File: config.mk
export PLATFORM = ihp-sg13g2
export DESIGN_NAME = lsu_ctrl
export DESIGN_NICKNAME = d
export VERILOG_FILES = /design/src/rtl/lsu_ctrl.sv
export SDC_FILE = /design/constraint.sdc
export NUM_CORES = 1
export LEC_CHECK = 0
export BUFFER_PORTS_ARGS = -buffer_cell sg13g2_buf_2
export CAP_MARGIN = 20
export CORE_AREA = 24 24 157 160
export CTS_BUF_LIST = sg13g2_buf_8
export DETAILED_ROUTE_END_ITERATION = 10
export DIE_AREA = 0 0 181 184
export GPL_TIMING_DRIVEN = 0
export PLACE_DENSITY = 0.82
export SLEW_MARGIN = 20
export SYNTH_ARGS = -nofsm -noshare
export SYNTH_HDL_FRONTEND = slang
export SYNTH_SLANG_ARGS = --single-unit
export TNS_END_PERCENT = 1
File: constraint.sdc
create_clock -name clk -period 2.3 [get_ports clk]
set_input_delay 0 -clock clk [delete_from_list [all_inputs] [get_ports clk]]
set_output_delay 0 -clock clk [all_outputs]
set_load 0.05 [all_outputs]
File: src/rtl/lsu_ctrl.sv
// Load/store control: one request at a time, fault screening on accept,
// a LATENCY-stretched data-memory access and a held response.
module lsu_ctrl #(
    parameter logic [31:0] MEM_BASE  = 32'h0000_0000,
    parameter int unsigned MEM_BYTES = 4096,
    parameter int unsigned LATENCY   = 0
) (
    input  logic        clk,
    input  logic        rst,
    input  logic        req_valid,
    output logic        req_ready,
    input  logic [31:0] req_addr,
    input  logic [31:0] req_wdata,
    input  logic        req_we,
    input  logic [2:0]  req_funct3,
    output logic        rsp_valid,
    input  logic        rsp_ready,
    output logic [31:0] rsp_rdata,
    output logic        rsp_misalign,
    output logic        rsp_access_err,
    output logic [31:0] mem_addr,
    output logic [31:0] mem_wdata,
    output logic        mem_write,
    output logic        mem_read,
    output logic [2:0]  mem_funct3,
    input  logic [31:0] mem_rdata
);

    typedef enum logic [1:0] {IDLE = 2'd0, ACCESS = 2'd1, RESP = 2'd2} state_t;

    typedef struct packed {
        logic [31:0] off;
        logic [31:0] wdata;
        logic        we;
        logic [2:0]  funct3;
    } req_t;

    state_t      state, state_nxt;
    req_t        cap;
    logic [3:0]  cnt;
    logic        f3_legal, misalign, range_err, fault, accept;
    logic [32:0] offset33, size33, end33;

    // Fault screening runs on the incoming request, not the captured copy.
    always_comb begin
        if (req_we)
            f3_legal = req_funct3 inside {3'b000, 3'b001, 3'b010};
        else
            f3_legal = req_funct3 inside {3'b000, 3'b001, 3'b010, 3'b100, 3'b101};
        case (req_funct3[1:0])
            2'b00:   size33 = 33'd1;
            2'b01:   size33 = 33'd2;
            default: size33 = 33'd4;
        endcase
        misalign = f3_legal &&
                   ((req_funct3[1:0] == 2'b01 && req_addr[0]) ||
                    (req_funct3[1:0] == 2'b10 && req_addr[1:0] != 2'b00));
        offset33  = {1'b0, req_addr} - {1'b0, MEM_BASE};
        end33     = offset33 + size33;
        range_err = f3_legal && !misalign &&
                    ((req_addr < MEM_BASE) || (end33 > 33'(MEM_BYTES)));
        fault     = !f3_legal || misalign || range_err;
        accept    = req_valid && (state == IDLE);
    end

    always_ff @(posedge clk or posedge rst) begin
        if (rst) state <= IDLE;
        else     state <= state_nxt;
    end

    always_comb begin
        state_nxt = state;
        case (state)
            IDLE:    if (accept) state_nxt = fault ? RESP : ACCESS;
            ACCESS:  if (cnt == 4'd0) state_nxt = RESP;
            RESP:    if (rsp_ready) state_nxt = IDLE;
            default: state_nxt = IDLE;
        endcase
    end

    always_comb begin
        req_ready  = (state == IDLE);
        rsp_valid  = (state == RESP);
        mem_read   = (state == ACCESS) && !cap.we;
        mem_write  = (state == ACCESS) && cap.we && (cnt == 4'd0);
        mem_addr   = cap.off;
        mem_wdata  = cap.wdata;
        mem_funct3 = cap.funct3;
    end

    always_ff @(posedge clk or posedge rst) begin
        if (rst) begin
            cap            <= '0;
            cnt            <= 4'd0;
            rsp_rdata      <= 32'd0;
            rsp_misalign   <= 1'b0;
            rsp_access_err <= 1'b0;
        end else begin
            case (state)
                IDLE: if (accept) begin
                    cap            <= '{off: offset33[31:0], wdata: req_wdata,
                                        we: req_we, funct3: req_funct3};
                    cnt            <= fault ? 4'd0 : 4'(LATENCY);
                    rsp_rdata      <= 32'd0;
                    rsp_misalign   <= misalign;
                    rsp_access_err <= !f3_legal || range_err;
                end
                ACCESS: begin
                    if (cnt != 4'd0) cnt <= cnt - 4'd1;
                    else             rsp_rdata <= cap.we ? 32'd0 : mem_rdata;
                end
                RESP: if (rsp_ready) begin
                    rsp_rdata      <= 32'd0;
                    rsp_misalign   <= 1'b0;
                    rsp_access_err <= 1'b0;
                end
                default: ;
            endcase
        end
    end

endmodule

File: ihp-sg13g2_excerpts/config.mk
# Excerpt of ihp-sg13g2/config.mk
# The design's config.mk overrides what is set with ?=.
export DONT_USE_CELLS += \
sg13g2_lgcp_1 \
sg13g2_sighold \
sg13g2_slgcp_1 \
sg13g2_dfrbp_2
export CORE_MARGIN ?= 17.5
export PLACE_DENSITY ?= 0.65
export MIN_ROUTING_LAYER    ?= Metal2
export MAX_ROUTING_LAYER    ?= Metal5
File: ihp-sg13g2_excerpts/tech.lef
# Excerpt of ihp-sg13g2/lef/sg13g2_tech.lef
LAYER Metal2
  TYPE ROUTING ;
  DIRECTION VERTICAL ;
  PITCH 0.48 ;
  WIDTH 0.20 ;
END Metal2
LAYER Metal3
  TYPE ROUTING ;
  DIRECTION HORIZONTAL ;
  PITCH 0.42 ;
  WIDTH 0.20 ;
END Metal3
LAYER Metal4
  TYPE ROUTING ;
  DIRECTION VERTICAL ;
  PITCH 0.48 ;
  WIDTH 0.20 ;
END Metal4
LAYER Metal5
  TYPE ROUTING ;
  DIRECTION HORIZONTAL ;
  PITCH 0.42 ;
  WIDTH 0.20 ;
END Metal5
# Excerpt of ihp-sg13g2/lef/sg13g2_stdcell.lef
SITE CoreSite
  CLASS CORE ;
  SIZE 0.48 BY 3.78 ;
END CoreSite
File: ihp-sg13g2_excerpts/setRC.tcl
# Excerpt of ihp-sg13g2/setRC.tcl
# kohm/um and pF/um, for estimates until the routed wires are extracted.
set_layer_rc -layer Metal2 -resistance 2.53519E-03 -capacitance 1.69121E-04
set_layer_rc -layer Metal3 -resistance 1.54329E-03 -capacitance 1.82832E-04
set_layer_rc -layer Metal4 -resistance 6.31424E-04 -capacitance 1.66454E-04
set_layer_rc -layer Metal5 -resistance 6.84051E-04 -capacitance 8.57431E-05
set_wire_rc -signal -resistance 2.07259E-03 -capacitance 1.73072E-04
set_wire_rc -clock -resistance 2.48603E-03 -capacitance 1.44812E-04
File: ihp-sg13g2_excerpts/cells.lib
/* Excerpt of the cell library that the flow read, with its values unchanged. Cells: for some kinds
   of gate, the type with the most total area after synthesis of the first run. Some cells of the
   worst setup path after synthesis of the first run are included. Some of that path's arcs have
   their delay table, with only the index points near the path's slews and loads. The other tables
   are samples, cut to their first index points. Other cells, attributes and tables are omitted. */
/* ihp-sg13g2/lib/sg13g2_stdcell_typ_1p20V_25C.lib */
library (sg13g2_stdcell_typ_1p20V_25C) {
  delay_model : table_lookup;
  capacitive_load_unit (1,pf);
  leakage_power_unit : "1pW";
  time_unit : "1ns";
  voltage_unit : "1V";
  nom_temperature : 25;
  nom_voltage : 1.2;
  operating_conditions (sg13g2_stdcell_typ_1p20V_25C) {
    process : 1;
    temperature : 25;
    voltage : 1.2;
  }
  power_lut_template (POWER_7x7ds1) {
    variable_1 : input_transition_time;
    variable_2 : total_output_net_capacitance;
  }
  lu_table_template (TIMING_DELAY_7x7ds1) {
    variable_1 : input_net_transition;
    variable_2 : total_output_net_capacitance;
  }
  power_lut_template (passive_POWER_7x1ds1) {
    variable_1 : input_transition_time;
  }
  cell (sg13g2_buf_1) {
    area : 7.2576;
    cell_leakage_power : 110.317;
    pin (X) {
      direction : "output";
      function : "A";
      max_capacitance : 0.3;
      timing () {
        related_pin : "A";
        timing_sense : positive_unate;
        timing_type : combinational;
        cell_rise (TIMING_DELAY_7x7ds1) {
          index_1 ("0.0186, 0.0966, 0.174");
          index_2 ("0.0648, 0.108");
          values ( \
            "0.230819, 0.350969", \
            "0.26469, 0.385024", \
            "0.286279, 0.406452" \
          );
        }
      }
    }
    pin (A) {
      direction : "input";
      capacitance : 0.00226339;
      rise_capacitance : 0.00229273;
      fall_capacitance : 0.00223405;
    }
  }
  cell (sg13g2_dfrbpq_1) {
    area : 48.9888;
    cell_leakage_power : 510.516;
    pin (Q) {
      direction : "output";
      function : "IQ";
      max_capacitance : 0.3;
      timing () {
        related_pin : "CLK";
        timing_sense : non_unate;
        timing_type : rising_edge;
        cell_fall (TIMING_DELAY_7x7ds1) {
          index_1 ("0.0186, 0.0966, 0.174");
          index_2 ("0.001, 0.0234, 0.039");
          values ( \
            "0.154285, 0.209118, 0.243731", \
            "0.191894, 0.246853, 0.281603", \
            "0.217177, 0.272107, 0.306819" \
          );
        }
      }
    }
    pin (CLK) {
      direction : "input";
      capacitance : 0.00276968;
      rise_capacitance : 0.00296935;
      fall_capacitance : 0.00253673;
      internal_power () {
        rise_power (passive_POWER_7x1ds1) {
          index_1 ("0.0186, 0.0966, 0.174");
          values ( \
            "0.0110468, 0.0106605, 0.0106869" \
          );
        }
      }
    }
    pin (D) {
      direction : "input";
      capacitance : 0.00141962;
      rise_capacitance : 0.00140953;
      fall_capacitance : 0.00142972;
    }
    pin (RESET_B) {
      direction : "input";
      capacitance : 0.00508666;
      rise_capacitance : 0.00509659;
      fall_capacitance : 0.00507838;
    }
    ff (IQ,IQN) {
      clear : "RESET_B'";
      clocked_on : "CLK";
      next_state : "D";
    }
  }
  cell (sg13g2_mux2_1) {
    area : 18.144;
    cell_leakage_power : 246.339;
    pin (X) {
      direction : "output";
      function : "(!S*A0)+(S*A1)";
      max_capacitance : 0.3;
      internal_power () {
        related_pin : "S";
        rise_power (POWER_7x7ds1) {
          index_1 ("0.0186, 0.0966, 0.174");
          index_2 ("0.001, 0.0234");
          values ( \
            "0.00907677, 0.00945737", \
            "0.00898543, 0.00934673", \
            "0.00895423, 0.00924473" \
          );
        }
      }
    }
    pin (A0) {
      direction : "input";
      capacitance : 0.00278055;
      rise_capacitance : 0.00282301;
      fall_capacitance : 0.00273808;
    }
    pin (A1) {
      direction : "input";
      capacitance : 0.00288461;
      rise_capacitance : 0.0029269;
      fall_capacitance : 0.00284232;
    }
    pin (S) {
      direction : "input";
      capacitance : 0.00505031;
      rise_capacitance : 0.00509659;
      fall_capacitance : 0.00500403;
    }
  }
  cell (sg13g2_nand2_1) {
    area : 7.2576;
    pin (Y) {
      direction : "output";
      function : "!(A*B)";
      max_capacitance : 0.3;
      timing () {
        related_pin : "B";
        timing_sense : negative_unate;
        timing_type : combinational;
        cell_fall (TIMING_DELAY_7x7ds1) {
          index_1 ("0.174, 0.3294");
          index_2 ("0.001, 0.0234");
          values ( \
            "0.0739712, 0.196359", \
            "0.0923331, 0.247586" \
          );
        }
      }
    }
    pin (A) {
      direction : "input";
      capacitance : 0.00288593;
      rise_capacitance : 0.00292764;
      fall_capacitance : 0.00284422;
    }
    pin (B) {
      direction : "input";
      capacitance : 0.00297812;
      rise_capacitance : 0.00309603;
      fall_capacitance : 0.0028602;
    }
  }
  cell (sg13g2_nand2b_2) {
    area : 14.5152;
    pin (Y) {
      direction : "output";
      function : "!(!A_N*B)";
      max_capacitance : 0.6;
      timing () {
        related_pin : "A_N";
        timing_sense : positive_unate;
        timing_type : combinational;
        cell_fall (TIMING_DELAY_7x7ds1) {
          index_1 ("0.0186, 0.0966, 0.174");
          index_2 ("0.001, 0.0468, 0.078");
          values ( \
            "0.0842136, 0.188233, 0.254974", \
            "0.122387, 0.226631, 0.293458", \
            "0.148539, 0.254066, 0.320917" \
          );
        }
      }
    }
    pin (A_N) {
      direction : "input";
      capacitance : 0.00219968;
      rise_capacitance : 0.00223209;
      fall_capacitance : 0.00216728;
    }
    pin (B) {
      direction : "input";
      capacitance : 0.00561566;
      rise_capacitance : 0.00570838;
      fall_capacitance : 0.00552294;
    }
  }
  cell (sg13g2_nor2_2) {
    area : 10.8864;
    pin (Y) {
      direction : "output";
      function : "!(A+B)";
      max_capacitance : 0.3;
      timing () {
        related_pin : "B";
        timing_sense : negative_unate;
        timing_type : combinational;
        cell_rise (TIMING_DELAY_7x7ds1) {
          index_1 ("0.0186, 0.0966");
          index_2 ("0.001, 0.0234");
          values ( \
            "0.0310609, 0.0993172", \
            "0.0515849, 0.133242" \
          );
        }
      }
    }
    pin (A) {
      direction : "input";
      capacitance : 0.00580332;
      rise_capacitance : 0.0057576;
      fall_capacitance : 0.00584904;
    }
    pin (B) {
      direction : "input";
      capacitance : 0.00560432;
      rise_capacitance : 0.00575112;
      fall_capacitance : 0.00545751;
    }
  }
  cell (sg13g2_o21ai_1) {
    area : 9.072;
    pin (Y) {
      direction : "output";
      function : "!((A1+A2)*B1)";
      max_capacitance : 0.3;
      timing () {
        related_pin : "A2";
        timing_sense : negative_unate;
        timing_type : combinational;
        cell_rise (TIMING_DELAY_7x7ds1) {
          index_1 ("0.0186, 0.0966");
          index_2 ("0.001, 0.0234");
          values ( \
            "0.0584838, 0.216364", \
            "0.0878974, 0.251992" \
          );
        }
      }
    }
    pin (A1) {
      direction : "input";
      capacitance : 0.00337155;
      rise_capacitance : 0.00346418;
      fall_capacitance : 0.00327892;
    }
    pin (A2) {
      direction : "input";
      capacitance : 0.0033406;
      rise_capacitance : 0.00352754;
      fall_capacitance : 0.00315366;
    }
    pin (B1) {
      direction : "input";
      capacitance : 0.00320963;
      rise_capacitance : 0.00329962;
      fall_capacitance : 0.00311964;
    }
  }
}
The excerpt's cells in the synthesized netlist of the first run --
Cells by type:
- dfrbpq_1 | count 108, area 5290.8 um^2
- mux2_1 | count 70, area 1270.1 um^2
- buf_1 | count 78, area 566.1 um^2
- nand2_1 | count 70, area 508.0 um^2
- o21ai_1 | count 41, area 372.0 um^2
- nor2_2 | count 3, area 32.7 um^2
- nand2b_2 | count 1, area 14.5 um^2
- other types (23) | count 72, area 800.0 um^2
- total | count 443, area 8854.2 um^2

Worst setup path after synthesis of the first run, arc by arc --
OpenSTA, ideal clock, no wires.
Launch: path type reg2reg, launch clock arrival 0.0000 ns
Arcs:
- dfrbpq_1 | timing arc CLK->Q, transitions rise->fall, input slew 0.0000 ns, fanout 9, load 0.0231 pF, cell delay 0.1993 ns
- nand2b_2 | timing arc A_N->Y, transitions fall->fall, input slew 0.0777 ns, fanout 7, load 0.0224 pF, cell delay 0.1618 ns
- nor2_2 | timing arc B->Y, transitions fall->rise, input slew 0.0898 ns, fanout 6, load 0.0162 pF, cell delay 0.1043 ns
- buf_1 | timing arc A->X, transitions rise->rise, input slew 0.0929 ns, fanout 10, load 0.0779 pF, cell delay 0.2995 ns
- nand2_1 | timing arc B->Y, transitions rise->fall, input slew 0.3235 ns, fanout 1, load 0.0032 pF, cell delay 0.1064 ns
- o21ai_1 | timing arc A2->Y, transitions fall->rise, input slew 0.0678 ns, fanout 1, load 0.0014 pF, cell delay 0.0800 ns
At the end point: data arrival time 0.9513 ns, data required time 2.1718 ns, slack 1.2205 ns

==> metrics.csv, run 1 <==
stage;metric;value;unit
final_layout;Layout Nets;910;
yosys;top cells by area, synth;dfrbpq_1 60%, mux2_1 14%, buf_1 6.4%;
worst_setup_path;Worst EP required;2.38;ns
timing;Hold Fails Final Rpt;0;
grt;vias in the first global route;4819;
yosys;sequential fraction of the synthesis area;59.8;%
grt;total grt overflow;0;
power_and_ir_drop;peak supply drop;0.00465;V
worst_setup_path;CP Data Arrival Time;1.85;ns
run_status;status;complete, but fails checks;
yosys;cell taking the most area after synthesis;dfrbpq_1;
final_layout;area grow syn2layout;47.4;%
floorplanning;area of the core;17600;um^2
timing;max_slew headroom;89.3;%
grt;Tot GR Track Use;10.5;%
final_layout;diode count;0;
clocking;clock sinks;108;
power_and_ir_drop;Leak;418;nW
yosys;top cell type's share of synthesized area;59.8;%
worst_setup_path;R2R Path End;rsp_rdata[15]$_DFFE_PP0P_;
min_path;Hold Path Sink;mem_funct3[1]$_DFFE_PP0P_;
timing;Pins Over Slew Limit;0;
grt;largest net degree at the start of global routing;17;
grt;initial antenna violation count;0;
worst_setup_path;reg2reg path depth;11;
yosys;Distinct cells, synth;30;
power_and_ir_drop;Combinational Power Share;25.4;%
floorplanning;TAP cells;0;
yosys;Avg Inst Size Synth;20.0;um^2
floorplanning;I/O Pins;209;
worst_setup_path;CP max stage delay;0.23;ns
final_layout;fin util;74.2;%
worst_setup_path;critical-path cell list;buf_1 > nand2b_2 > or4_1 > nor2_2 > nor2_1 > buf_4 > buf_1 > buf_4 > buf_1 > nand2_1 > o21ai_1;
yosys;Syn. warnings;1;
detailed_routing;DR vias/cell;5.70;
power_and_ir_drop;Internal;3.97;mW
worst_setup_path;Worst Setup Start Kind;register;
grt;global-route wire length before repair;38400;um
clocking;H-tree Lvls;4;
final_layout;Finished Layout Cells;808;
min_path;class of the worst hold path;primary input to register;
clocking;CTS root buffer;buf_8;
floorplanning;Initial Utilization;50.3;%
yosys;post-synthesis cell count;443;
floorplanning;row count;35;
min_path;Hold Path Cell Cnt;2;
clocking;TritonCTS clock tree;done;
final_layout;Layout fillers;676;
floorplanning;Die Wd;181;um
yosys;Mapped Nets;547;
power_and_ir_drop;Clock Power Share;18.8;%
worst_setup_path;WS Path Type;register to register;
yosys;Mapped Area;8850;um^2
clocking;worst-skew pair later-pin latency;0.23;ns
flow_run;MaxCap Viol Count;0;
detailed_routing;final WL;26200;um
worst_setup_path;r2r setup slk;0.53;ns
detailed_routing;First-pass DRT Iterations;4;
placement;placed instance count;688;
placement;hpwl dp;18300;um
worst_setup_path;Critical Path Fanout Max;8;
placement;Final GP Congestion;0.607;
timing;skew final;0.00648;ns
detailed_routing;Remaining DRCs;0;
detailed_routing;wire per inst;32.4;um
worst_setup_path;cell repeated most along the worst path;buf_1;
detailed_routing;Final ANT Viol Nets;0;
worst_setup_path;Critical-path top delay cell;buf_1;
clocking;cts bufs inserted;17;
min_path;beginning of the worst hold path;req_funct3[1];
worst_setup_path;Setup crit end kind;register;
power_and_ir_drop;P_sw;1.33;mW
timing;Final period util;76.8;%
floorplanning;Vert. Die Dim;184;um
timing;final setup fails;0;
yosys;synthesized flop and latch total;108;
power_and_ir_drop;pwr/cell area;406;nW/um^2
detailed_routing;via count;4602;
power_and_ir_drop;sequential power share;55.8;%
timing;RSZ-0062 raised after global routing;false;
clocking;clk slew on worst S/H paths;0.03;ns
detailed_routing;initial DRC count;328;
final_layout;share of cells above drive strength 1;29.8;%
power_and_ir_drop;Sw Ratio;25.1;%
timing;Peak Freq;566;MHz
timing;Worst Tran Pin Value;0.268;ns
timing;max-fanout violation count;1;
timing;post-layout minimum cycle time;1.77;ns
floorplanning;Die Area;33300;um^2
placement;PortBufs;208;
worst_setup_path;Crit Reg-Reg Startpoint;state[1]$_DFFE_PP0P_;
run_status;failing checks;max-fanout violations;
clocking;clk buf depth;2;
==> critical path, delay by kind of cell (launching register included) <==
family | cells | cell delay, ns
flip-flops | 1 | 0.18
AO/OA/AOI/OAI | 1 | 0.07
AND/OR/NAND/NOR | 5 | 0.55
buffers and inverters | 5 | 0.83
==> sequential cells by signal, summed over array words and instances, names as in the netlist <==
name	flops
mem_addr	32
mem_wdata	32
rsp_rdata	32
cnt	4
mem_funct3	3
state	2
cap	1
rsp_access_err	1
rsp_misalign	1
==> synth_stat cells <==
cell type	count
buf_4	3
nand2b_1	4
a21o_1	1
a221oi_1	1
nor4_2	2
nor2b_1	5
inv_1	4
o21ai_1	41
and3_1	1
buf_1	78
or2_1	2
dfrbpq_1	108
nand3_1	6
and4_1	1
a21oi_1	4
inv_2	1
nor2_1	8
nor4_1	3
nand2_1	70
or3_1	2
and2_1	2
nor3_2	2
nor3_1	4
buf_8	4
a22oi_1	3
nor2_2	3
nand2b_2	1
or4_1	3
nand4_1	6
mux2_1	70
==> power by group through the flow <==
stage / sequential [mW] / clock (mW) / combinational [mW]
floorplan: 2.96 / 0 / 0.833
global placement: 2.98 / 0 / 1.18
detailed placement: 2.97 / 0 / 1.22
CTS: 2.95 / 1.01 / 1.33
global route: 2.97 / 1.08 / 1.41
finish: 2.96 / 0.996 / 1.35
==> per-stage QoR <==
step	TNS, ns	hold WS [ns]	cell area (um^2)	setup slack (ns)	total power [mW]
after floorplan	0	0.105	8850	0.237	3.79
after global placement	-42.46	0.171	10700	-0.413	4.16
after detailed placement	0	0.174	11000	0.614	4.20
after CTS	0	0.00318	13000	0.575	5.29
after global routing	0	0.0104	13000	0.388	5.46
final	0	0.0210	13000	0.533	5.30
==> timing repair <==
action	in CTS	in global routing
setup buffers	0	0
hold buffers	99	0
resized for setup	0	0
endpoints found under the hold margin	99	0
==> layout make-up <==
type	count	area [um^2]	share of cell area, %
sequential	108	5290	40.5
multi-input combinational	245	2830	21.7
buffer	85	704	5.39
timing repair buffer	344	3770	28.9
clock buffer	17	401	3.07
clock inverter	4	21.8	0.167
inverter	5	29.0	0.222
==> cells by family after synthesis <==
family                 Yosys count  share of synthesized area, %
multiplexers                    70                          14.3
flip-flops                     108                          59.8
buffers and inverters           90                          8.28
AND/OR/NAND/NOR                125                          12.3
AO/OA/AOI/OAI                   50                          5.29
==> how the worst max path moves through the flow <==
stage | from | endpoint | slack [ns] | depth (start not counted)
floorplan | rst | cap[3]$_DFFE_PP0P_ | 0.24 | 1
global placement | rst | mem_wdata[13]$_DFFE_PP0P_ | -0.41 | 2
detailed placement | state[1]$_DFFE_PP0P_ | rsp_rdata[14]$_DFFE_PP0P_ | 0.61 | 11
CTS | state[1]$_DFFE_PP0P_ | rsp_rdata[18]$_DFFE_PP0P_ | 0.57 | 11
global route | state[1]$_DFFE_PP0P_ | rsp_rdata[12]$_DFFE_PP0P_ | 0.39 | 11
finish | state[1]$_DFFE_PP0P_ | rsp_rdata[15]$_DFFE_PP0P_ | 0.53 | 11
==> layout by cell type, fill, tap and decap left out, types with 3 or more instances in the layout <==
cell           count
nand3_1            6
nand2b_1           4
nor3_1             4
mux2_1            70
o21ai_1           41
buf_2            208
buf_1            115
dlygate4sd3_1     99
a22oi_1            3
buf_4              3
nor4_1             3
dfrbpq_1         108
inv_1              8
nor2_2             3
buf_8             21
a21oi_1            4
nor2_1             8
or4_1              3
nor2b_1            5
nand4_1            6
nand2_1           70
==> routing by layer <==
metal / GRT usage, % / vias to the layer above / share of wire, % / routed length [um]
Metal1: - / 2265 / - / -
Metal2: 28.0 / 2215 / 55 / 14300
Metal3: 15.1 / 120 / 42 / 10900
Metal4: 0.611 / 2 / 3.7 / 960
Metal5: 0 / - / 0.034 / 9
Note: power is estimated with default switching activity, not from simulation.
==> inputs of run 2 (changes only) <==
--- a/config.mk
+++ b/config.mk
@@ -5,14 +5,15 @@
 export SDC_FILE = /design/constraint.sdc
 export NUM_CORES = 1
 export LEC_CHECK = 0
+export ABC_AREA = 1
 export BUFFER_PORTS_ARGS = -buffer_cell sg13g2_buf_2
 export CAP_MARGIN = 20
-export CORE_AREA = 24 24 157 160
+export CORE_AREA = 24 24 159 162
 export CTS_BUF_LIST = sg13g2_buf_8
 export DETAILED_ROUTE_END_ITERATION = 10
-export DIE_AREA = 0 0 181 184
+export DIE_AREA = 0 0 183 186
 export GPL_TIMING_DRIVEN = 0
-export PLACE_DENSITY = 0.82
+export PLACE_DENSITY = 0.81
 export SLEW_MARGIN = 20
 export SYNTH_ARGS = -nofsm -noshare
 export SYNTH_HDL_FRONTEND = slang
==> constraint.sdc (replaced) <==
create_clock -name clk -period 1.65 [get_ports clk]
set_input_delay 0 -clock clk [delete_from_list [all_inputs] [get_ports clk]]
set_output_delay 0 -clock clk [all_outputs]
set_load 0.05 [all_outputs]
==> metrics.csv, run 2 <==
stage;metric;value;unit
timing;max-fanout violation count;1;
yosys;combinational family with the most area after synthesis;buffers and inverters;
floorplanning;row count;35;
worst_setup_path;Buf+Inv Stages, Crit Path;7;
worst_setup_path;reg2reg path depth;12;
detailed_routing;DR vias/cell;5.42;
floorplanning;Initial Utilization;50.8;%
detailed_routing;Remaining DRCs;0;
worst_setup_path;Critical-path top delay cell;dfrbpq_1;
timing;Peak Freq;651;MHz
worst_setup_path;Setup crit end kind;register;
worst_setup_path;Crit Reg-Reg Startpoint;state[0]$_DFFE_PP0P_;
floorplanning;Die Area;34000;um^2
detailed_routing;via count;4741;
timing;Hold Slack;0.00145;ns
detailed_routing;Final ANT Viol Nets;0;
power_and_ir_drop;Tot Pwr;10.5;mW
floorplanning;I/O Pins;209;
placement;Final GP Congestion;0.597;
worst_setup_path;critical-path cell list;inv_1 > nor2_1 > inv_1 > nor2_2 > inv_2 > nand2_2 > a21oi_2 > buf_8 > buf_4 > buf_8 > buf_1 > o21ai_1;
power_and_ir_drop;peak supply drop;0.0117;V
yosys;Compound-Gate Fraction of Synth Area;6.60;%
detailed_routing;First-pass DRT Iterations;4;
clocking;CTS root buffer;buf_8;
grt;largest net degree at the start of global routing;17;
floorplanning;area of the core;17800;um^2
clocking;worst-skew pair later-pin latency;0.23;ns
clocking;clk slew on worst S/H paths;0.03;ns
yosys;top cell type's share of synthesized area;58.3;%
clocking;H-tree Lvls;4;
worst_setup_path;CP max stage delay;0.23;ns
yosys;post-synthesis mux area share;9.80;%
worst_setup_path;WS Path Type;register to register;
min_path;beginning of the worst hold path;req_addr[20];
yosys;Synth top cells by count;108 x dfrbpq_1, 75 x buf_1, 62 x inv_1, 60 x nand2_1, 55 x o21ai_1;
yosys;Mapped Area;9070;um^2
grt;global-route wire length before repair;38700;um
power_and_ir_drop;pwr/cell area;788;nW/um^2
yosys;Syn. warnings;1;
worst_setup_path;Worst Setup Start Kind;register;
final_layout;fin util;74.3;%
clocking;TritonCTS clock tree;done;
worst_setup_path;r2r setup slk;0.11;ns
detailed_routing;initial DRC count;333;
min_path;Hold Path Sink;mem_addr[20]$_DFFE_PP0P_;
yosys;Mapped Nets;614;
placement;PortBufs;208;
min_path;class of the worst hold path;primary input to register;
timing;Hold Fails Final Rpt;0;
worst_setup_path;family with the most delay on the worst path;buffers and inverters;
clocking;clock sinks;108;
grt;initial antenna violation count;0;
yosys;Top FF cell, synth;dfrbpq_1;
clocking;setup bufs post-CTS;0;
yosys;synthesized flop and latch total;108;
yosys;XOR/XNOR Fraction of Synth Area;0;%
final_layout;diode count;0;
worst_setup_path;Worst EP required;1.74;ns
floorplanning;Die Wd;183;um
placement;hpwl dp;18300;um
yosys;Distinct cells, synth;23;
worst_setup_path;CP Data Arrival Time;1.63;ns
run_status;status;complete, but fails checks;
detailed_routing;final WL;25800;um
final_layout;commonest non-fill, non-tap cell in the layout;buf_2;
floorplanning;Vert. Die Dim;186;um
yosys;post-synthesis cell count;510;
grt;total grt overflow;0;
final_layout;final instance area;13300;um^2
clocking;clk buf depth;2;
yosys;Avg Inst Size Synth;17.8;um^2
detailed_routing;wire per inst;29.5;um
grt;Tot GR Track Use;10.2;%
final_layout;most frequent cells in the layout;215 x buf_2, 111 x buf_1, 108 x dfrbpq_1;
min_path;Hold Path Cell Cnt;3;
yosys;most frequent cell after synthesis;dfrbpq_1;
timing;final setup fails;0;
flow_run;MaxCap Viol Count;0;
final_layout;area grow syn2layout;46.2;%
timing;skew final;0.00667;ns
worst_setup_path;R2R Path End;rsp_rdata[0]$_DFFE_PP0P_;
clocking;cts bufs inserted;17;
timing;aggregate negative setup slack;0;ns
power_and_ir_drop;Leak;415;nW
floorplanning;TAP cells;0;
run_status;failing checks;max-fanout violations;
timing;post-layout minimum cycle time;1.54;ns
yosys;top cells by area, synth;dfrbpq_1 58%, mux2_1 9.8%, buf_1 6.0%;
timing;Final period util;93.2;%
grt;vias in the first global route;5117;
placement;Placed Instance Area;11200;um^2
timing;Pins Over Slew Limit;0;
worst_setup_path;Critical Path Fanout Max;8;
yosys;simple-gate share of the synthesized area;12.3;%
timing;RSZ-0062 raised after global routing;false;
yosys;cell taking the most area after synthesis;dfrbpq_1;
timing;max_slew headroom;89.3;%
final_layout;Layout Nets;977;
timing;Worst Tran Pin Value;0.269;ns
final_layout;Layout fillers;714;
yosys;sequential fraction of the synthesis area;58.3;%
final_layout;share of cells above drive strength 1;28.7;%
[run 2: changes by cell type in the layout (fill, tap and decap cells not counted), sizes merged, moves of 9 or more]
cell	before	now
nand2	70	61
o21ai	41	55
nor2	11	21
nand3	6	42
mux2	70	49
inv	9	69
[run 2: worst max path at each step]
stage	from	cells past startpoint	to	slack (ns)
final	state[0]$_DFFE_PP0P_	12	rsp_rdata[0]$_DFFE_PP0P_	0.11
after CTS	cnt[0]$_DFFE_PP0P_	15	rsp_rdata[12]$_DFFE_PP0P_	0.05
after floorplan	state[1]$_DFFE_PP0P_	8	rsp_rdata[0]$_DFFE_PP0P_	0.36
after global placement	rst	2	mem_wdata[1]$_DFFE_PP0P_	0.11
after global routing	cnt[0]$_DFFE_PP0P_	15	rsp_rdata[15]$_DFFE_PP0P_	0.008
after detailed placement	cnt[0]$_DFFE_PP0P_	15	rsp_rdata[12]$_DFFE_PP0P_	-0.11
[run 2: metrics by stage]
stage          std cells  worst slack (ns)
3_5_place_dp         757            -0.105
4_1_cts              875            0.0476
2_1_floorplan        510             0.362
6_report             875             0.113
5_1_grt              875           0.00789
3_3_place_gp         718             0.106
[run 2: kinds of logic (layout without fill, tap and decap cells)]
kind of cell	Yosys count	after routing
and+or+nand+nor	136	136
DFF	108	108
muxes	49	49
buffers and inverters	152	517
AOI/OAI and AO/OA	65	65
[run 2: worst register-to-register path, stage delays in order (launching register included)]
cell and delay, ns:
dfrbpq_1 0.23, inv_1 0.06, nor2_1 0.14, inv_1 0.10
nor2_2 0.12, inv_2 0.06, nand2_2 0.04, a21oi_2 0.04
buf_8 0.09, buf_4 0.13, buf_8 0.10, buf_1 0.14
o21ai_1 0.14
[run 2: cell type report]
type                       count  area (um^2)  area share (%)
sequential                   108         5290            39.9
timing repair buffer         344         3760            28.4
multi-input combinational    250         2600            19.6
buffer                        87          820            6.18
clock buffer                  17          401            3.02
inverter                      65          361            2.72
clock inverter                 4         21.8           0.164
[run 2: metal layers]
| layer | routed length, um | share of wire [%] | GRT usage [%] |
|---|---|---|---|
| Metal2 | 14400 | 56 | 27.2 |
| Metal3 | 10700 | 42 | 15.1 |
| Metal4 | 711 | 2.8 | 0.161 |
| Metal5 | 10 | 0.039 | 0 |
[run 2: repair_timing]
item | CTS | global route
endpoints found under the setup margin | 27 | 35
gates resized for setup | 1 | 3
cloned | 0 | 0
endpoints found under the hold margin | 97 | 0
hold buffers | 97 | 0
[run 2: report_power, final]
group	switching [mW]	internal, mW
Sequential	0.294	4.70
Combinational	2.47	1.58
Clock	0.652	0.760
Total	3.41	7.04
==> inputs of run 3 (changes only) <==
--- a/config.mk
+++ b/config.mk
@@ -12,8 +12,8 @@
 export CTS_BUF_LIST = sg13g2_buf_8
 export DETAILED_ROUTE_END_ITERATION = 10
 export DIE_AREA = 0 0 183 186
-export GPL_TIMING_DRIVEN = 0
 export PLACE_DENSITY = 0.81
+export SKIP_LAST_GASP = 1
 export SLEW_MARGIN = 20
 export SYNTH_ARGS = -nofsm -noshare
 export SYNTH_HDL_FRONTEND = slang
==> metrics.csv, run 3 (synthesis results as in run 2) <==
stage;metric;value;unit
clocking;TritonCTS clock tree;done;
final_layout;diode count;0;
detailed_routing;wire per inst;31.3;um
floorplanning;row count;35;
detailed_routing;Remaining DRCs;0;
floorplanning;Initial Utilization;50.8;%
final_layout;Layout Nets;903;
timing;RSZ-0062 raised after global routing;false;
power_and_ir_drop;pwr/cell area;785;nW/um^2
worst_setup_path;reg2reg path depth;13;
timing;Final period util;90.0;%
power_and_ir_drop;peak supply drop;0.00717;V
worst_setup_path;Worst Setup Start Kind;register;
min_path;Hold Path Sink;mem_funct3[1]$_DFFE_PP0P_;
final_layout;area grow syn2layout;38.5;%
floorplanning;Vert. Die Dim;186;um
timing;final setup fails;0;
worst_setup_path;Crit Reg-Reg Startpoint;cnt[0]$_DFFE_PP0P_;
timing;skew final;0.00736;ns
grt;global-route wire length before repair;36200;um
placement;hpwl dp;17400;um
power_and_ir_drop;Leak;452;nW
flow_run;MaxCap Viol Count;0;
timing;aggregate negative setup slack;0;ns
worst_setup_path;R2R Path End;rsp_rdata[8]$_DFFE_PP0P_;
detailed_routing;initial DRC count;275;
timing;Peak Freq;673;MHz
clocking;clk slew on worst S/H paths;0.03;ns
timing;max-fanout violation count;1;
grt;largest net degree at the start of global routing;17;
run_status;failing checks;max-fanout violations;
grt;vias in the first global route;4651;
worst_setup_path;Critical Path Fanout Max;8;
placement;PortBufs;208;
min_path;Hold Path Cell Cnt;3;
worst_setup_path;r2r setup slk;0.16;ns
worst_setup_path;CP Data Arrival Time;1.57;ns
timing;post-layout minimum cycle time;1.49;ns
detailed_routing;DR vias/cell;5.60;
floorplanning;TAP cells;0;
timing;Pins Over Slew Limit;0;
clocking;clk buf depth;2;
final_layout;Layout fillers;738;
clocking;worst-skew pair later-pin latency;0.23;ns
grt;Tot GR Track Use;9.71;%
grt;total grt overflow;0;
floorplanning;Die Wd;183;um
clocking;CTS root buffer;buf_8;
timing;Hold Slack;0.0157;ns
final_layout;commonest non-fill, non-tap cell in the layout;buf_2;
detailed_routing;final WL;25000;um
clocking;cts bufs inserted;17;
grt;initial antenna violation count;0;
floorplanning;I/O Pins;209;
worst_setup_path;WS Path Type;register to register;
worst_setup_path;Worst EP required;1.74;ns
clocking;H-tree Lvls;4;
worst_setup_path;CP startpoint;cnt[0]$_DFFE_PP0P_;
final_layout;register area;5290;um^2
final_layout;share of cells above drive strength 1;30.5;%
final_layout;most frequent cells in the layout;215 x buf_2, 108 x dfrbpq_1, 99 x dlygate4sd3_1;
worst_setup_path;Setup crit end kind;register;
run_status;status;complete, but fails checks;
timing;Worst Tran Pin Value;0.244;ns
floorplanning;area of the core;17800;um^2
final_layout;multi-input logic area;2600;um^2
min_path;beginning of the worst hold path;req_funct3[1];
detailed_routing;via count;4482;
detailed_routing;First-pass DRT Iterations;4;
min_path;class of the worst hold path;primary input to register;
clocking;clock sinks;108;
placement;Final GP Congestion;0.604;
timing;max_slew headroom;90.3;%
timing;Hold Fails Final Rpt;0;
detailed_routing;Final ANT Viol Nets;0;
floorplanning;Die Area;34000;um^2
==> run 3: what timing repair did <==
action	in CTS	in global routing
setup buffers	0	0
resized for setup	0	0
endpoints found under the hold margin	98	1
hold buffers	98	1
==> run 3: power by group <==
group          internal [mW]  switching [mW]
registers               4.70           0.316
clock network          0.759           0.630
logic                   1.17            2.29
==> run 3: layout make-up <==
class	count	area share, %
multi-input cells	250	20.7
clock inverters	4	0.173
repair buffers	357	30.9
flip-flops and latches	108	42.1
clock buffers	17	3.19
inverters	65	2.87
==> run 3: worst max-delay path by stage <==
| stage | cells after the start | end | slack, ns |
|---|---|---|---|
| 6_report | 13 | rsp_rdata[8]$_DFFE_PP0P_ | 0.16 |
| 4_1_cts | 13 | rsp_rdata[31]$_DFFE_PP0P_ | 0.25 |
| 5_1_grt | 13 | rsp_rdata[8]$_DFFE_PP0P_ | 0.05 |
| 3_3_place_gp | 13 | rsp_rdata[20]$_DFFE_PP0P_ | 0.37 |
| 3_5_place_dp | 13 | rsp_rdata[16]$_DFFE_PP0P_ | 0.29 |
| 2_1_floorplan | 8 | rsp_rdata[0]$_DFFE_PP0P_ | 0.36 |
==> run 3: critical path, stage by stage, from the launching register on <==
cell	delay, ns
dfrbpq_1	0.19
nor2_2	0.08
inv_2	0.04
nor2_2	0.05
inv_2	0.04
nor2_2	0.06
nor2_2	0.06
inv_2	0.05
nand2_2	0.05
a21oi_2	0.13
buf_1	0.17
buf_1	0.19
nand3_1	0.15
o21ai_1	0.08
==> run 3: layer usage <==
| metal | vias to the layer above | track usage (%) | wire [um] |
|---|---|---|---|
| Metal3 | 127 | 14.5 | 10500 |
| Metal2 | 2103 | 25.7 | 14000 |
| Metal1 | 2250 | - | - |
| Metal4 | 2 | 0 | 599 |
| Metal5 | - | 0 | 0 |
==> run 3: through the flow <==
stage               worst slack (ns)  cells  power [mW]  utilization, %  cell area [um^2]
floorplan                      0.362    510        7.68               -              9080
global placement               0.373    681        8.24            59.0             10500
detailed placement             0.286    681        8.31            59.0             10500
global route                  0.0459    801        10.2            70.4             12600
CTS                            0.250    800        9.84            70.3             12500
finish                         0.164    801        9.86            70.4             12600
